[config.mk]
export PLATFORM = ihp-sg13g2
export DESIGN_NAME = op_div_seq
export DESIGN_NICKNAME = d
export VERILOG_FILES = /design/src/rtl/op_div_seq.sv
export SDC_FILE = /design/constraint.sdc
export NUM_CORES = 1
export LEC_CHECK = 0
export BUFFER_PORTS_ARGS = -buffer_cell sg13g2_buf_2
export CELL_PAD_IN_SITES_DETAIL_PLACEMENT = 1
export CELL_PAD_IN_SITES_GLOBAL_PLACEMENT = 2
export CORE_MARGIN = 18
export CORE_UTILIZATION = 37
export DETAILED_ROUTE_END_ITERATION = 16
export PLACE_DENSITY = 0.81
export SYNTH_ARGS = -nofsm -noshare
export SYNTH_HDL_FRONTEND = slang
export SYNTH_SLANG_ARGS = --single-unit
[constraint.sdc]
create_clock -name clk -period 1.61 [get_ports clk]
set_input_delay 0.2415 -clock clk [delete_from_list [all_inputs] [get_ports clk]]
set_output_delay 0.2415 -clock clk [all_outputs]
set_load 0.005 [all_outputs]
[src/rtl/op_div_seq.sv]
// Sequential restoring divider: 16-bit dividend / 8-bit divisor, one quotient bit per clock.
// Started by a start/busy/done handshake. Divide-by-zero is flagged via overflow.
module op_div_seq (
  input  logic        clk,
  input  logic        rst_n,
  input  logic        start,
  input  logic [15:0] dividend,
  input  logic [7:0]  divisor,
  output logic        busy,
  output logic        done,
  output logic [15:0] y,
  output logic [7:0]  remainder,
  output logic        carry,
  output logic        overflow,
  output logic        negative,
  output logic        zero
);

  typedef enum logic {IDLE, RUN} state_t;

  state_t      state_q, state_d;
  logic [15:0] q_q, q_d;
  logic [7:0]  d_q, d_d;
  logic [7:0]  r_q, r_d;
  logic [3:0]  cnt_q, cnt_d;
  logic        busy_q, busy_d;
  logic        done_q, done_d;
  logic [15:0] y_q, y_d;
  logic [7:0]  rem_q, rem_d;
  logic        ovf_q, ovf_d;
  logic        dz_q, dz_d;

  logic [8:0]  step_t;
  logic [7:0]  step_diff;
  logic        step_take;

  // The partial remainder always stays below the divisor, so 8 bits suffice and the
  // subtraction can be done modulo 256 once the 9-bit compare has passed.
  assign step_t    = {r_q, q_q[15]};
  assign step_take = (step_t >= {1'b0, d_q});
  assign step_diff = step_t[7:0] - d_q;

  always_comb begin
    state_d = state_q;
    q_d     = q_q;
    d_d     = d_q;
    r_d     = r_q;
    cnt_d   = cnt_q;
    busy_d  = busy_q;
    done_d  = 1'b0;
    y_d     = y_q;
    rem_d   = rem_q;
    ovf_d   = ovf_q;
    dz_d    = 1'b0;
    case (state_q)
      IDLE: begin
        if (dz_q) begin
          y_d    = 16'hFFFF;
          rem_d  = q_q[7:0];
          ovf_d  = 1'b1;
          done_d = 1'b1;
        end else if (start) begin
          q_d   = dividend;
          d_d   = divisor;
          r_d   = 8'h00;
          cnt_d = 4'd15;
          if (divisor != 8'h00) begin
            state_d = RUN;
            busy_d  = 1'b1;
          end else begin
            dz_d = 1'b1;
          end
        end
      end
      RUN: begin
        r_d = step_take ? step_diff : step_t[7:0];
        q_d = {q_q[14:0], step_take};
        if (cnt_q == 4'd0) begin
          y_d     = {q_q[14:0], step_take};
          rem_d   = step_take ? step_diff : step_t[7:0];
          ovf_d   = 1'b0;
          done_d  = 1'b1;
          busy_d  = 1'b0;
          state_d = IDLE;
        end else begin
          cnt_d = cnt_q - 4'd1;
        end
      end
      default: state_d = IDLE;
    endcase
  end

  always_ff @(posedge clk or negedge rst_n) begin
    if (!rst_n) begin
      state_q <= IDLE;
      q_q     <= 16'h0000;
      d_q     <= 8'h00;
      r_q     <= 8'h00;
      cnt_q   <= 4'd0;
      busy_q  <= 1'b0;
      done_q  <= 1'b0;
      y_q     <= 16'h0000;
      rem_q   <= 8'h00;
      ovf_q   <= 1'b0;
      dz_q    <= 1'b0;
    end else begin
      state_q <= state_d;
      q_q     <= q_d;
      d_q     <= d_d;
      r_q     <= r_d;
      cnt_q   <= cnt_d;
      busy_q  <= busy_d;
      done_q  <= done_d;
      y_q     <= y_d;
      rem_q   <= rem_d;
      ovf_q   <= ovf_d;
      dz_q    <= dz_d;
    end
  end

  assign busy      = busy_q;
  assign done      = done_q;
  assign y         = y_q;
  assign remainder = rem_q;
  assign overflow  = ovf_q;
  assign carry     = 1'b0;
  assign negative  = y_q[15];
  assign zero      = (y_q == 16'h0000);

endmodule

==> results.cfg, run 1 <==
[final_layout]
nets = 556
drive_above_1_share = 0.161
layout.cells.non_filler = 542
nFillCells = 1234
final_common_cell = dfrbpq_1
antenna_cells = 0
final_area_sq_mm = 0.00762
syn_to_final_growth_pct = 19.3
mostFrequentLayoutCells = 65 x dfrbpq_1, 63 x inv_1, 61 x o21ai_1

[timing]
tns_ps = 0
finClkSkew_ps = 3.26
drv_fanout = 1
hold_ws_ps = 69.5
hold_violations = 0
finalCriticalPeriod_ps = 1500
fin_crit_sh = 0.930
slew_violations = 0
tightest_slew_ps = 274
slew_headroom = 0.891
setup_viol = 0
clock.fmax_mhz = 668

[floorplanning]
start_util = 0.379
coreArea_sq_mm = 0.0168
taps = 0
die-area_sq_mm = 0.0280
die_w_um = 167
io_pins = 57
die_h_um = 167
num_rows = 34

[outcome]
status = finished with violations
violations = fanout limit

[power]
seqPwrFrac = 0.459
clkPwrFrac = 0.162
power_frac_comb = 0.379
peakVddDrop_mv = 15.2
p_leak_nw = 559
p_sw_frac = 0.328
p_int_mw = 5.30
power_density_mw_per_mm2 = 1040
netSwitchingPower_mw = 2.59

[synthesis]
synthFlopType = dfrbpq_1
synthCells = 421
synth_seq_cells = 65
ys_warn_count = 1
postSynthAreaPerCell_sq_um = 15.2
seq_area_frac_synth = 0.499
syn-cell-area_sq_mm = 0.00639
synth_fp_nets = 448
synth_cell_types = 30

[clock_tree]
clkTransAtPathRegs_ps = 30
numCtsBuffers = 17
h-tree-depth = 4
cts.sinks = 65
root_buffer = buf_4
cts_tree = done
insertion_delay_ps = 340
hold_buffers = 0
clock_path_buffers = 2

[worst_setup_path]
max_stage_delay_ps = 220
endpoint_kind = flop
critPathRequiredTime_ps = 1830
r2r_end = r_q[6]
r2r-start = d_q[1]
r2r_slack_ps = 110
critPathArrivalTime_ps = 1720
worstSetupEndpoint = r_q[6]
cp_max_fo = 7
startpoint = d_q[1]
startpoint_type = flop
critPathKind = reg -> reg
cp_cell_sequence = nand2b_2, a221oi_1, nand2b_2, a21oi_2, or4_1, buf_4, buf_1, or4_1, nand3_1
critical_path.slowest_cell = or4_1
r2r_cells = 9

[placed_design]
dp_hpwl_mm = 11.5
placedInstanceArea_sq_mm = 0.00711
gp_congestion = 0.517
place_inst = 507
port_buffers = 55

[global_routing]
grt_first_pass_wirelength_mm = 23.1
grt_pass1_vias = 3482
track_usage = 0.0735
gr-total-overflow = 0
grt_max_degree = 17
antenna_found_initial = 0

[route]
drt_iter0_markers = 180
drc = 0
first_pass_iters = 4
vias = 3334
routed_via_density = 6.15
ant_nets = 0
wl_per_cell_um = 27.0
drt_wl_total_mm = 14.6

[job]
cap_violations = 0

[worst_hold_path]
hp-class = in -> reg
==> layout make-up <==
type	count	area, sq um	share of cell area
Clock inverter	15	81.6	0.0107
Timing Repair Buffer	116	989	0.130
Sequential cell	65	3180	0.418
Clock buffer	17	392	0.0514
Tie cell	1	7.26	0.000952
Inverter	48	261	0.0343
Multi-Input combinational cell	280	2710	0.355
==> cell usage after synthesis (all sizes together) (2+ instances only) <==
cell | n | share of area
nand2b | 9 | 0.014
a21o | 4 | 0.0080
and2 | 13 | 0.018
xnor2 | 5 | 0.011
nor2b | 9 | 0.013
nor2 | 14 | 0.016
a21oi | 18 | 0.027
or4 | 12 | 0.027
a221oi | 5 | 0.011
nor3 | 20 | 0.028
a22oi | 19 | 0.032
nand3 | 23 | 0.033
nand2 | 43 | 0.049
o21ai | 61 | 0.087
dfrbpq | 65 | 0.50
and4 | 2 | 0.0045
nor4 | 6 | 0.010
nand4 | 6 | 0.010
or3 | 4 | 0.0080
mux2 | 2 | 0.0057
or2 | 4 | 0.0057
buf | 27 | 0.037
inv | 48 | 0.041
==> critical path: cells and delay by family (launching register included) <==
family | cells | cell delay, ps
flops | 1 | 200
compound gates | 2 | 240
buf+inv | 2 | 200
simple gates | 5 | 730
==> timing repair <==
action                                  4_1_cts  5_1_grt
endpoints found under the setup margin        0       11
gates resized for setup                       0        3
endpoints found under the hold margin         0        0
setup buffers                                 0        3
==> worst min-delay path by stage <==
stage,from,end,slack (ps),depth (start not counted)
after global routing,divisor[5],d_q[5],50,3
after global placement,y[8],y[8],290,2
after detailed placement,y[10],y[10],290,2
after floorplan,y[4],y[4],280,2
after CTS,divisor[2],d_q[2],60,3
final,divisor[2],d_q[2],70,3
==> per-layer routing <==
layer   GRT usage  wire (um)  up-vias
Metal5          0          0        -
Metal4          0        264        0
Metal3      0.117       6830       48
Metal2      0.186       7530     1549
Metal1          -          -     1737
==> registers in the layout, summed over array words and instances, names as in the netlist, 4 cells and up <==
| signal | count |
|---|---|
| remainder | 8 |
| q_q | 16 |
| y | 16 |
| cnt_q | 4 |
| r_q | 8 |
| d_q | 8 |
==> through the flow <==
step | power, mW | utilization | setup slack [ps]
after global routing | 8.43 | 0.452 | -0.734
after detailed placement | 6.58 | 0.422 | 90.7
after CTS | 7.89 | 0.450 | 65.5
after floorplan | 5.49 | - | 170
after global placement | 6.49 | 0.422 | 155
final | 7.89 | 0.452 | 113
==> kinds of logic (layout without fill, tap and decap cells) <==
family / count (synthesis) / count (layout) / synth area share
muxes: 2 / 2 / 0.00568
other: 1 / 1 / 0.00114
AOI/OAI and AO/OA: 107 / 107 / 0.166
and+or+nand+nor: 166 / 166 / 0.240
DFF: 65 / 65 / 0.499
xor gates and xnor gates: 5 / 5 / 0.0114
buffers and inverters: 75 / 196 / 0.0781
==> power by group through the flow <==
stage	registers (mW)	clock network, mW	logic [mW]
floorplan	3.54	0	1.95
detailed placement	3.64	0	2.94
CTS	3.62	1.30	2.96
global placement	3.63	0	2.86
global route	3.69	1.38	3.36
finish	3.62	1.28	2.99
(Power assumes the default switching activity.)
==> inputs of run 2 (changes only) <==
- CORE_MARGIN: 18 -> 20
==> run 2 against run 1 <==
  * The run still ends with fanout limit unresolved
  * Design area hardly changed
  * Total power is essentially flat
  * Sequential power about the same
  * Routed wire length grew 1.2%
  * Die area up 4.8%
  * Global-route usage fell by 0.26 points
  * Final cell count is 0.37% lower
==> results.cfg, run 2 (same netlist as run 1, synthesis figures left out) <==
[outcome]
status = finished with violations
violations = fanout limit

[power]
p_int_mw = 5.31
netSwitchingPower_mw = 2.58
clkPwrFrac = 0.161
power_mw = 7.89
power_frac_comb = 0.378
power_density_mw_per_mm2 = 1030
p_sw_frac = 0.327
peakVddDrop_mv = 8.23
p_leak_nw = 562
seqPwrFrac = 0.461

[placed_design]
dp_hpwl_mm = 11.7
placedInstanceArea_sq_mm = 0.00711
port_buffers = 55
gp_congestion = 0.503
place_inst = 507
dp_slack_ps = 66.0

[worst_setup_path]
r2r_slack_ps = 90
critPathRequiredTime_ps = 1830
startpoint_type = flop
r2r_cells = 9
path_common_cell = or4_1
critical_path.slowest_cell = or4_1
r2r_end = remainder[1]
cp_max_fo = 8
r2r-start = d_q[0]
endpoint_kind = flop
critPathKind = reg -> reg
critPathArrivalTime_ps = 1740
max_stage_delay_ps = 230
cp_cell_sequence = nor2b_2, a221oi_1, nand2b_2, a21oi_2, or4_1, buf_2, buf_4, or4_1, nand3_1

[route]
dr_wl_metal3_mm = 6.77
ant_nets = 0
drt_wl_total_mm = 14.8
first_pass_iters = 4
vias = 3277
wl_per_cell_um = 27.4
dr_wl_metal4_um = 107
drc = 0
metal2_length_mm = 7.92
routed_via_density = 6.07
drt_iter0_markers = 137

[clock_tree]
cts.sinks = 65
hold_buffers = 0
insertion_delay_ps = 340
numCtsBuffers = 17
h-tree-depth = 4
root_buffer = buf_4
clock_path_buffers = 2
clkTransAtPathRegs_ps = 30
cts_tree = done

[global_routing]
grt_first_pass_wirelength_mm = 23.2
gr-total-overflow = 0
track_usage = 0.0709
grt_max_degree = 17
antenna_found_initial = 0
grt_pass1_vias = 3477

[worst_hold_path]
holdPathStages = 3
whs_endpoint = d_q[3]
hold_start = divisor[3]
hp-class = in -> reg

[final_layout]
layout.cells.non_filler = 540
final_common_cell = buf_2
antenna_cells = 0
nets = 554
postLayoutCoreUtil = 0.453
multiInputGateArea_sq_mm = 0.00272
syn_to_final_growth_pct = 19.4
nFillCells = 1224
final_area_sq_mm = 0.00763
drive_above_1_share = 0.174
mostFrequentLayoutCells = 64 x buf_2, 63 x inv_1, 63 x dfrbpq_1
seqCellArea_sq_mm = 0.00319

[timing]
hold_violations = 0
drv_fanout = 1
finalCriticalPeriod_ps = 1520
tightest_slew_ps = 312
finClkSkew_ps = 4.89
slew_violations = 0
setup_viol = 0
slew_headroom = 0.875
fin_ws_ps = 86.8
fin_crit_sh = 0.946
tns_ps = 0
clock.fmax_mhz = 657
hold_ws_ps = 73.2
rsz0062_at_grt = yes

[job]
cap_violations = 0

[floorplanning]
num_rows = 34
coreArea_sq_mm = 0.0168
die_w_um = 171
io_pins = 57
die_h_um = 171
taps = 0
die-area_sq_mm = 0.0294
start_util = 0.379
[run 2: cell types whose count changed in the layout (fill, tap and decap cells not counted), sizes merged]
cell  delta
buf      -2
[run 2: timing repair]
| action | 4_1_cts | 5_1_grt |
|---|---|---|
| setup buffers | 0 | 1 |
| setup endpoints to repair | 0 | 17 |
| resized for setup | 0 | 9 |
[run 2: how the worst max path moves through the flow]
stage / depth (start not counted) / startpoint / slack, ps / endpoint
final: 9 / d_q[0] / 90 / remainder[1]
after global routing: 9 / d_q[1] / -5 / remainder[1]
after CTS: 9 / d_q[1] / 30 / remainder[1]
after detailed placement: 9 / d_q[1] / 70 / r_q[4]
after global placement: 8 / d_q[1] / 90 / remainder[0]
after floorplan: 10 / r_q[0] / 170 / remainder[5]
[run 2: layer usage]
| metal | part of all wire | track usage |
|---|---|---|
| Metal2 | 0.54 | 0.182 |
| Metal3 | 0.46 | 0.110 |
| Metal4 | 0.0072 | 0 |
| Metal5 | 0 | 0 |
[run 2: worst max-delay path: cells and delay by family, from the launching register on]
| kind | cells | cell delay (ps) |
|---|---|---|
| compound gates | 2 | 260 |
| simple gates | 5 | 740 |
| buf+inv | 2 | 210 |
| flops | 1 | 200 |
[run 2: area by class of cell]
class,count,share of cell area
repair buffers,114,0.129
clock buffers,17,0.0514
flip-flops and latches,65,0.418
tie cells,1,0.000951
clock inverters,15,0.0107
inverters,48,0.0343
multi-input cells,280,0.356
[run 2: power groups by stage]
stage                     Combinational [mW]  Clock [mW]  Sequential, mW
after detailed placement                2.91           0            3.66
after floorplan                         1.95           0            3.54
after global placement                  2.81           0            3.64
after global routing                    3.35        1.35            3.70
final                                   2.98        1.27            3.64
after CTS                               2.94        1.29            3.64
==> inputs of run 3 (changes only) <==
- ABC_AREA: default -> 1
- PLACE_DENSITY: 0.81 -> 0.82
==> run 3 against run 2 <==
  * The flow still finishes with violations (fanout limit)
  * Worst setup slack got worse by 30 ps
  * Combinational power is 6% lower
  * Utilization increased by 1.5 points
  * Sequential cell count unchanged
  * Via count decreased by 18%
  * Count of clock-buffer cells in the layout is the same
  * Critical path type unchanged
  * Largest power group unchanged
==> results.cfg, run 3 <==
[synthesis]
synthTopCellsByArea = dfrbpq_1 56%, nand2_1 6.5%, nor2_1 5.8%
postSynthAreaPerCell_sq_um = 15.8
synth_fp_nets = 390
synth_cell_types = 27
ys_warn_count = 1
seq_area_frac_synth = 0.556
yosysMostFrequentCell = dfrbpq_1
synth_seq_cells = 65
syn-cell-area_sq_mm = 0.00573
synth_common_cells = 65 x dfrbpq_1, 51 x nand2_1, 46 x nor2_1
synthCells = 363
yosys.area.top_type = dfrbpq_1
synth_top_area_share = 0.556
synthFlopType = dfrbpq_1

[floorplanning]
start_util = 0.383
die_w_um = 164
io_pins = 57
num_rows = 32
die_h_um = 164
coreArea_sq_mm = 0.0150
taps = 0
die-area_sq_mm = 0.0270

[global_routing]
grt_pass1_vias = 2905
grt_first_pass_wirelength_mm = 19.4
grt_max_degree = 17
gr-total-overflow = 0
antenna_found_initial = 0
track_usage = 0.0666

[placed_design]
gp_congestion = 0.491
placedInstanceArea_sq_mm = 0.00637
port_buffers = 55
dp_hpwl_mm = 9.98

[route]
ant_nets = 0
metal2_length_mm = 6.89
dr_wl_metal3_mm = 5.77
wl_per_cell_um = 26.4
routed_via_density = 5.56
first_pass_iters = 4
dr_wl_metal4_um = 52
drc = 0
vias = 2681
drt_iter0_markers = 92
drt_wl_total_mm = 12.7

[timing]
slew_headroom = 0.853
setup_viol = 0
slew_violations = 0
finClkSkew_ps = 2.70
tns_ps = 0
fin_crit_sh = 0.964
finalCriticalPeriod_ps = 1550
clock.fmax_mhz = 644
drv_fanout = 1
tightest_slew_ps = 370
hold_violations = 0
rsz0062_at_grt = yes

[worst_setup_path]
path_common_cell = nand2_2
path_buf_inv = 2
endpoint_kind = flop
max_stage_delay_ps = 210
cp_top_family = simple AND/OR/NAND/NOR gates
cp_cell_sequence = inv_4, nor2_2, o21ai_1, nand2_1, nand2_2, nand2_2, nand2_2, nand2_2, nand2_2, nand2_2, nand3_1, nand3_1, nand2_2, nor2_2, buf_8, nand2_2, nand3_1, nor2b_1
critPathKind = reg -> reg
cp_max_fo = 4
startpoint_type = flop
critical_path.slowest_cell = dfrbpq_2
critPathArrivalTime_ps = 1770
critPathRequiredTime_ps = 1830

[clock_tree]
insertion_delay_ps = 330
numCtsBuffers = 17
cts.sinks = 65
h-tree-depth = 4
cts_tree = done
root_buffer = buf_4
clock_path_buffers = 2
clkTransAtPathRegs_ps = 30

[power]
peakVddDrop_mv = 12.1
p_leak_nw = 489
power_density_mw_per_mm2 = 1090

[final_layout]
antenna_cells = 0
mostFrequentLayoutCells = 63 x dfrbpq_1, 57 x buf_2, 48 x inv_1
nets = 496
final_common_cell = dfrbpq_1
final_area_sq_mm = 0.00701
syn_to_final_growth_pct = 22.3
drive_above_1_share = 0.234

[worst_hold_path]
hp-class = in -> reg

[outcome]
status = finished with violations
violations = fanout limit

[job]
cap_violations = 0
[run 3: cell count changes after synthesis, moves of 6 or more]
cell / change
buf_1: -11
nand2_2: +11
nand2b_1: +6
or4_1: -12
a22oi_1: -18
o21ai_1: -39
a21oi_1: +13
inv_1: -15
nor2_1: +32
nor3_1: -7
and2_1: -11
nand2_1: +8
[run 3: worst paths after layout]
path | start | to | slack (ps) | cells past startpoint
max in group asynchronous | rst_n | y[10] | 960 | 3
hold / removal | divisor[2] | d_q[2] | 80 | 3
min in group asynchronous | rst_n | cnt_q[1] | 280 | 2
setup reg to reg | d_q[0] | remainder[1] | 60 | 18
hold reg to reg | busy | busy | 300 | 2
setup / recovery | d_q[0] | remainder[1] | 60 | 18
[run 3: tightest hold or removal path, cell delays in order]
cell and delay (ps):
buf_2 60, nand2_1 40, o21ai_1 40
[run 3: logic make-up after synthesis]
logic type | count (synthesis) | share of synthesized area
xor+xnor | 12 | 0.0304
other cells | 1 | 0.00127
mux | 2 | 0.00633
flops | 65 | 0.556
simple gates | 170 | 0.244
compound gates | 59 | 0.0997
buf+inv | 54 | 0.0624
[run 3: report_power, final]
group          internal, mW  switching (mW)  total, mW
Combinational          1.22            1.58       2.80
Sequential             3.26           0.322       3.58
Clock                 0.776           0.494       1.27
Total                  5.26            2.40       7.66
[run 3: area by class of cell]
type,count,area (sq um)
fill,1069,7970
sequential,65,3190
multi-input combinational,243,2220
timing repair buffer,102,893
clock buffer,17,392
inverter,39,230
clock inverter,15,81.6
tie,1,7.26
[run 3: per-layer routing]
metal   up-vias  global-route usage  part of all wire
Metal5        -                   0                 0
Metal4        0                   0            0.0041
Metal3       15               0.106              0.45
Metal1     1446                   -                 -
Metal2     1220               0.167              0.54
[run 3: through the flow]
step	cells	power, mW	utilization	hold WS (ps)	setup WS [ps]
floorplan	363	5.19	-	276	204
global placement	440	6.02	0.425	283	90.2
detailed placement	440	6.09	0.425	286	35.7
CTS	472	7.39	0.457	66.6	20.4
global route	482	8.16	0.468	55.5	-63.6
finish	482	7.66	0.468	82.4	57.2
[run 3: repair_timing]
item,CTS,global route
hold buffers,0,0
setup buffers,0,10
hold endpoints to repair,0,0
gates resized for setup,0,17
setup endpoints to repair,0,24
